## src/rtl/falafel_pkg.sv

```systemverilog
// Shared types and constants for the falafel allocator request path.
package falafel_pkg;

  localparam int unsigned MSG_ID_SIZE = 4;
  localparam int unsigned DATA_W      = 32;

  // Upper bound on arbiter width, used only by elaboration checks.
  localparam int unsigned MAX_ARB_PORTS = 16;

  typedef struct packed {
    logic [MSG_ID_SIZE-1:0] qid;
    logic [DATA_W-1:0]      data;
  } alloc_entry_t;

endpackage

```

## src/rtl/falafel_rr_arbiter.sv

```systemverilog
// Round-robin grant selection; owns the rotating priority pointer.
module falafel_rr_arbiter
  import falafel_pkg::*;
#(
  parameter int unsigned NUM_PORTS  = 2,
  parameter int unsigned PORT_IDX_W = $clog2(NUM_PORTS)
) (
  input  logic                  clk_i,
  input  logic                  rst_ni,
  input  logic [NUM_PORTS-1:0]  req,
  input  logic                  advance,
  output logic                  grant_valid,
  output logic [PORT_IDX_W-1:0] grant_idx
);

  logic [PORT_IDX_W-1:0] rr_ptr;

  always_comb begin
    int unsigned p;
    p           = 0;
    grant_valid = 1'b0;
    grant_idx   = '0;
    for (int unsigned i = 0; i < NUM_PORTS; i++) begin
      p = int'(rr_ptr) + i;
      if (p >= NUM_PORTS) p = p - NUM_PORTS;
      if (!grant_valid && req[p]) begin
        grant_valid = 1'b1;
        grant_idx   = PORT_IDX_W'(p);
      end
    end
  end

  // Pointer moves to the port after the winner, so it never exceeds NUM_PORTS-1.
  always_ff @(posedge clk_i or negedge rst_ni) begin
    if (!rst_ni) begin
      rr_ptr <= '0;
    end else if (advance) begin
      rr_ptr <= (grant_idx == PORT_IDX_W'(NUM_PORTS - 1)) ? '0 : grant_idx + 1'b1;
    end
  end

  if (NUM_PORTS < 2 || NUM_PORTS > MAX_ARB_PORTS) begin : g_bad_num_ports
    $error("falafel_rr_arbiter: NUM_PORTS out of range");
  end

  rr_ptr_in_range: assert property (@(posedge clk_i) disable iff (!rst_ni)
    int'(rr_ptr) < NUM_PORTS);

endmodule

```

## src/rtl/falafel_req_arbiter.sv

```systemverilog
// Merges NUM_PORTS tagged request streams into one registered output stream.
module falafel_req_arbiter
  import falafel_pkg::*;
#(
  parameter int unsigned NUM_PORTS  = 2,
  parameter int unsigned PORT_IDX_W = $clog2(NUM_PORTS)
) (
  input  logic                                 clk_i,
  input  logic                                 rst_ni,
  input  logic         [NUM_PORTS-1:0]         req_val_i,
  output logic         [NUM_PORTS-1:0]         req_rdy_o,
  input  alloc_entry_t [NUM_PORTS-1:0]         req_data_i,
  output logic                                 out_val_o,
  input  logic                                 out_rdy_i,
  output alloc_entry_t                         out_data_o,
  output logic         [PORT_IDX_W-1:0]        out_port_o
);

  logic                  load_en;
  logic                  grant_valid;
  logic [PORT_IDX_W-1:0] grant_idx;
  logic                  advance;

  assign load_en = !out_val_o || out_rdy_i;
  // rst_ni gates the handshake so no request is acknowledged during reset.
  assign advance = load_en && grant_valid && rst_ni;

  falafel_rr_arbiter #(
    .NUM_PORTS (NUM_PORTS),
    .PORT_IDX_W(PORT_IDX_W)
  ) u_rr (
    .clk_i      (clk_i),
    .rst_ni     (rst_ni),
    .req        (req_val_i),
    .advance    (advance),
    .grant_valid(grant_valid),
    .grant_idx  (grant_idx)
  );

  always_comb begin
    req_rdy_o = '0;
    if (advance) req_rdy_o[grant_idx] = 1'b1;
  end

  always_ff @(posedge clk_i or negedge rst_ni) begin
    if (!rst_ni) begin
      out_val_o  <= 1'b0;
      out_data_o <= '0;
      out_port_o <= '0;
    end else if (advance) begin
      out_val_o  <= 1'b1;
      out_data_o <= req_data_i[grant_idx];
      out_port_o <= grant_idx;
    end else if (load_en) begin
      out_val_o  <= 1'b0;
    end
  end

  if (NUM_PORTS < 2 || NUM_PORTS > MAX_ARB_PORTS) begin : g_bad_num_ports
    $error("falafel_req_arbiter: NUM_PORTS out of range");
  end

  rdy_onehot0: assert property (@(posedge clk_i) $onehot0(req_rdy_o));

endmodule
```

## config.mk

```make
export PLATFORM = asap7
export DESIGN_NAME = falafel_req_arbiter
export DESIGN_NICKNAME = d
export VERILOG_FILES = /design/src/rtl/falafel_pkg.sv /design/src/rtl/falafel_rr_arbiter.sv /design/src/rtl/falafel_req_arbiter.sv
export SDC_FILE = /design/constraint.sdc
export NUM_CORES = 1
export LEC_CHECK = 0
export BUFFER_PORTS_ARGS = -buffer_cell BUFx2_ASAP7_75t_R
export CORE_ASPECT_RATIO = 1.75
export CORE_MARGIN = 3
export CORE_UTILIZATION = 45
export CORNER = BC
export CTS_CLUSTER_DIAMETER = 40
export DETAILED_ROUTE_END_ITERATION = 6
export PLACE_DENSITY_LB_ADDON = 0.2
export SLEW_MARGIN = 15
export SYNTH_ARGS = -nofsm -noshare
export SYNTH_HDL_FRONTEND = slang
export SYNTH_SLANG_ARGS = --single-unit
```

## constraint.sdc

```tcl
# times in ps, capacitances in fF
create_clock -name clk_i -period 193 [get_ports clk_i]
set_input_delay 9.65 -clock clk_i [delete_from_list [all_inputs] [get_ports clk_i]]
set_output_delay 9.65 -clock clk_i [all_outputs]
set_load 0.5 [all_outputs]
```

==> qor.yml, run 1 <==
htreeDepth: 2
p_sw_mw: 0.297
start_util: 0.462
postSynthCellCount: 256
min_to: "out_port_o"
status: "finished clean"
ir_drop_uv: 4190
hold_ws_ps: 1.93
track_usage: 0.0584
drv_cap: 0
final_nets: 563
fillers: 466
wl_per_cell_um: 2.00
grt_pass1_wl_mm: 1.69
switching_share: 0.292
drive_gt1_frac: 0.676
cts_buffers: 5
ys_seq_area_frac: 0.390
fin_crit_sh: 0.986
grt_pass1_vias: 3292
cts_tree: "built"
synth_seq_cells: 39
cts.clk_slew.worst_paths_ps: 16
maxSlewViolCount: 0
drtIter0Drc: 94
power_density_mw_per_mm2: 18200
grtUsagem2: 0.0899
path_cells: "BUFx3 -> AND2x2 -> BUFx12f -> OA21x2 -> OA31x2 -> BUFx2"
r2r_slack_ps: 3
rows: 44
fin_skew_ps: 2.28
r2r_cells: 6
synth_top_area_frac: 0.390
gp_congestion: 0.535
io_buffers: 116
dp_hpwl_um: 904
viasPerCell: 5.64
rr_endpoint: "out_data_o[34]"
stdcell_area_sq_um: 55.9
hold_path_class: "primary input to flop"
ioPinCount: 117
dieArea_sq_um: 235
grt_busiest_layer: "M3"
worstPathArrival_ps: 218
grt_max_degree: 32
rr_startpoint: "u_rr.rr_ptr"
clock_path_buffers: 2
antenna_left: 0
die_height_um: 18.1
p_clk_frac: 0.157
end_kind: "flop"
worstPathMaxFanout: 31
slew-limit-headroom: 0.819
yosysUniqueCellTypes: 18
fin_crit_ps: 190
first_pass_iters: 2
dpl_cell_area_sq_um: 49.5
seqPwrFrac: 0.361
p_comb_frac: 0.483
layout_common_cells: "BUFx2 (193), INVx1 (40), DFFASRHQNx1 (39), TIEHIx1 (39), OA21x2 (38)"
grt_use_m4: 0.0400
yosysWarnings: 1
intPower_mw: 0.720
critical_path_class: "flop to flop"
root_buffer: "BUFx4"
hp-start: "req_val_i[1]"
vias: 3230
rsz0062_at_grt: "false"
synth_top_area_cell: "DFFASRHQNx1"
insertion_delay_ps: 41
fmaxAchievable_mhz: 5260
finalHoldViolCount: 0
routed_wl_mm: 1.15
clock-sinks: 39
holdPathStages: 3
synth_area_sq_um: 37.9
drc: 0
setup_viol: 0
core_region_area_sq_um: 82.1
area_growth_pct: 47.5
layout_commonest_cell: "BUFx2"
synth_area_leaders: "DFFASRHQNx1 (39%), OA31x2 (21%), OA21x2 (10%), AND3x1 (8.5%), OR2x2 (8.3%)"
crit_slowest_cell: "DFFASRHQNx1"
stdcell_count: 573
tightest_slew_ps: 58.1
die_w_um: 12.9
worstSetupStartpointType: "flop"
p_leak_nw: 28.4
worst_ep_required_time_ps: 221
grt-ovfl-total: 0
slowest_delay_ps: 50
final.setup.tns_ps: 0
post-place-cells: 489
avgSynthCellArea_sq_um: 0.148
n_antenna_cell: 0
use_m3: 0.112
## power groups by stage
stage          clock (mW)  combinational (mW)  sequential (mW)
6_report            0.159               0.491            0.367
4_1_cts             0.164               0.493            0.367
2_1_floorplan           0               0.287            0.373
3_3_place_gp            0               0.410            0.374
5_1_grt             0.171               0.518            0.369
3_5_place_dp            0               0.413            0.375
## state kept, by name, summed over array words and instances (netlist names)
register,count
out_val_o,1
out_data_o,36
u_rr.rr_ptr,1
out_port_o,1
## per-layer routing
metal  share of wire  wire length [um]
M7                 0                 0
M6                 0                 0
M5              0.14               164
M4              0.16               178
M3              0.43               493
M2              0.27               311
## area by class of cell
| type | instances | area [sq um] | share of cell area |
|---|---|---|---|
| clock buffer | 6 | 0.583 | 0.0104 |
| inverter | 40 | 1.75 | 0.0313 |
| multi-input combinational | 154 | 19.0 | 0.340 |
| sequential | 39 | 14.8 | 0.264 |
| tap | 88 | 2.57 | 0.0459 |
| tie | 39 | 1.71 | 0.0305 |
| timing repair buffer | 207 | 15.5 | 0.277 |
## worst max-delay path: cells and delay by family, from the launching register on
kind / cells / cell delay, ps
AOI/OAI and AO/OA: 2 / 41
buffers and inverters: 3 / 49
DFF: 1 / 50
and+or+nand+nor: 1 / 24
## worst max-delay path by stage
stage          depth (start not counted)  slack (ps)   startpoint             end
2_1_floorplan                          4          41  u_rr.rr_ptr  out_data_o[10]
3_3_place_gp                           4          35  u_rr.rr_ptr   out_data_o[6]
3_5_place_dp                           4          32  u_rr.rr_ptr   out_data_o[9]
4_1_cts                                4           2  u_rr.rr_ptr    req_rdy_o[1]
5_1_grt                                6           2  u_rr.rr_ptr  out_data_o[34]
6_report                               6           3  u_rr.rr_ptr  out_data_o[34]
## logic make-up (layout without fill, tap and decap cells)
| group | after synthesis | count (layout) | synth area share |
|---|---|---|---|
| AOI/OAI and AO/OA | 79 | 79 | 0.327 |
| and+or+nand+nor | 75 | 75 | 0.175 |
| buffers and inverters | 62 | 253 | 0.107 |
| DFF | 39 | 39 | 0.390 |
| other | 1 | 39 | 0.00115 |
## cells in the mapped netlist
| cell | instances |
|---|---|
| BUFx6f | 4 |
| BUFx2 | 15 |
| DFFASRHQNx1 | 39 |
| OA31x2 | 36 |
| OA21x2 | 38 |
| AO21x2 | 1 |
| AO21x1 | 1 |
| BUFx4f | 1 |
| INVx1 | 40 |
| AND3x1 | 37 |
| AOI21x1 | 1 |
| BUFx12f | 2 |
| AND2x2 | 1 |
| NAND2x2 | 1 |
| TIEHIx1 | 1 |
| OAI21x1 | 1 |
| OR2x2 | 36 |
| OA221x2 | 1 |
## timing repair
item,CTS,global route
resized for setup,0,4
endpoints found under the hold margin,76,0
setup buffers,2,0
hold buffers,76,0
setup endpoints to repair,1,5
## metrics by stage
stage / util / worst slack [ps] / power (mW)
finish: 0.681 / 2.77 / 1.02
global route: 0.681 / 1.81 / 1.06
CTS: 0.679 / 1.59 / 1.02
detailed placement: 0.603 / 32.0 / 0.788
global placement: 0.603 / 35.0 / 0.784
floorplan: - / 40.9 / 0.660
Power figures use the tool's default switching activity.
==> run 2: changes to the inputs <==
GPL_TIMING_DRIVEN = 0   (was unset)
==> run 2 against run 1 <==
Net effect: register-to-register slack improved by 6 ps; setup slack improved by 5.9 ps; clock skew rose by 0.24 ps; total power up 5.9%; highest routed layer unchanged; global-route usage rose by 0.095 points; sequential power about the same; critical endpoint is now req_rdy_o[1].
==> qor.yml, run 2 (synthesized netlist as in run 1, its figures left out) <==
status: "finished clean"
gp_congestion: 0.542  # +1.2%
area_growth_pct: 51.1
rr_startpoint: "out_val_o"
dp_hpwl_um: 920  # +1.7%
final.setup.tns_ps: 0  # unchanged
tightest_slew_ps: 127  # +68.8 ps
clock_path_buffers: 2  # unchanged
worst_ep_required_time_ps: 183  # -38 ps
largest_reg_flops: 36  # unchanged
core_region_area_sq_um: 82.1  # unchanged
insertion_delay_ps: 42  # about the same
r2r_slack_ps: 9  # +6 ps
first_pass_iters: 3  # +1
vias: 3254  # +0.74%
clock-sinks: 39  # unchanged
cts.clk_slew.worst_paths_ps: 17  # about the same
stdcell_count: 585  # +2.1%
worstPathMaxFanout: 10  # -68%
end_kind: "output port"
post-place-cells: 498  # +1.8%
holdPathStages: 4  # +1
worstSetupStartpointType: "flop"
min_to: "out_data_o[30]"
final_nets: 573  # +1.8%
hp-start: "req_data_i[30]"
die_w_um: 12.9  # unchanged
fmaxAchievable_mhz: 5420  # +3.2%
drtIter0Drc: 82  # -13%
critical_path_class: "flop to output port"
antenna_left: 0  # unchanged
cp-startpoint: "u_rr.rr_ptr"
power_density_mw_per_mm2: 18800  # +3.3%
drive_gt1_frac: 0.682  # +0.00580
grt_pass1_wl_mm: 1.71  # +1.4%
track_usage: 0.0593  # +0.000946
cts_buffers: 5  # unchanged
grt-ovfl-total: 0  # unchanged
grt_pass1_vias: 3281  # -0.33%
rr_endpoint: "out_data_o[13]"
start_util: 0.462  # unchanged
setup_viol: 0  # unchanged
grt_max_degree: 40  # +25%
n_antenna_cell: 0  # unchanged
layout_common_cells: "BUFx2 (208), INVx1 (40), DFFASRHQNx1 (39), TIEHIx1 (39), OA21x2 (38)"
fin_crit_sh: 0.955  # -0.0305
regMostFlops: "out_data_o"
rows: 44  # unchanged
worstPathArrival_ps: 175  # -44 ps
fin_crit_ps: 184  # -5.88 ps
root_buffer: "BUFx4"
drc: 0  # unchanged
finalHoldViolCount: 0  # unchanged
ir_drop_uv: 4480  # +6.9%
layout_commonest_cell: "BUFx2"
dpl_cell_area_sq_um: 50.6  # +2.3%
maxSlewViolCount: 0  # unchanged
routed_wl_mm: 1.17  # +1.7%
htreeDepth: 2  # unchanged
slew-limit-headroom: 0.603  # -0.215
ioPinCount: 117  # unchanged
cts_tree: "built"
drv_cap: 0  # unchanged
io_buffers: 116  # unchanged
r2r_cells: 7  # +1
rsz0062_at_grt: "false"
fin_skew_ps: 2.52  # +0.241 ps
die_height_um: 18.1  # unchanged
cts_resized: 0  # unchanged
wl_per_cell_um: 1.99  # -0.43%
dieArea_sq_um: 235  # unchanged
stdcell_area_sq_um: 57.3  # +2.4%
p_leak_nw: 29.5  # +4.1%
hold_path_class: "primary input to flop"
viasPerCell: 5.56  # -1.3%
run 2: worst max path at each step:
stage                           to  slack, ps
floorplan           out_data_o[10]         41
global placement    out_data_o[23]       -0.3
detailed placement  out_data_o[17]          1
CTS                   req_rdy_o[1]          1
global route          req_rdy_o[1]          2
finish                req_rdy_o[1]          9
run 2: worst max-delay path: stages (launching register included):
cell and delay [ps]:
DFFASRHQNx1 44, BUFx3 19, NAND2x2 18, AND3x1 25, BUFx6f 14, BUFx2 12
run 2: metal layers:
metal	wire length, um	track usage	share of wire	vias up
M7	0	0	0	-
M6	0	0	0	0
M5	147	0.0445	0.13	0
M4	165	0.0403	0.14	82
M3	521	0.111	0.45	191
M2	332	0.0983	0.28	1682
M1	-	-	-	1299
run 2: cell type report:
class | count | area [sq um]
buffer | 21 | 2.25
clock buffer | 8 | 0.889
fill | 470 | 24.8
inverter | 40 | 1.75
multi-input combinational | 154 | 19.0
sequential | 39 | 14.8
tap | 88 | 2.57
tie | 39 | 1.71
timing repair buffer | 196 | 14.3
run 2: power by group:
group	switching (mW)	internal [mW]	total, mW
registers	0.0179	0.348	0.366
clock network	0.0978	0.110	0.208
logic	0.193	0.311	0.503
run 2: stage by stage:
| step | setup WS, ps | power [mW] | utilization | hold WS (ps) |
|---|---|---|---|---|
| 2_1_floorplan | 40.9 | 0.660 | - | -7.25 |
| 3_3_place_gp | -0.288 | 0.795 | 0.616 | 31.8 |
| 3_5_place_dp | 1.25 | 0.801 | 0.616 | 32.4 |
| 4_1_cts | 1.07 | 1.08 | 0.697 | 2.22 |
| 5_1_grt | 2.46 | 1.12 | 0.698 | 1.96 |
| 6_report | 8.65 | 1.08 | 0.698 | 3.05 |
run 2: repair_timing:
item / 4_1_cts / 5_1_grt
hold endpoints to repair: 76 / 0
endpoints found under the setup margin: 2 / 2
setup buffers: 2 / 2
hold buffers: 76 / 0
cloned: 0 / 0
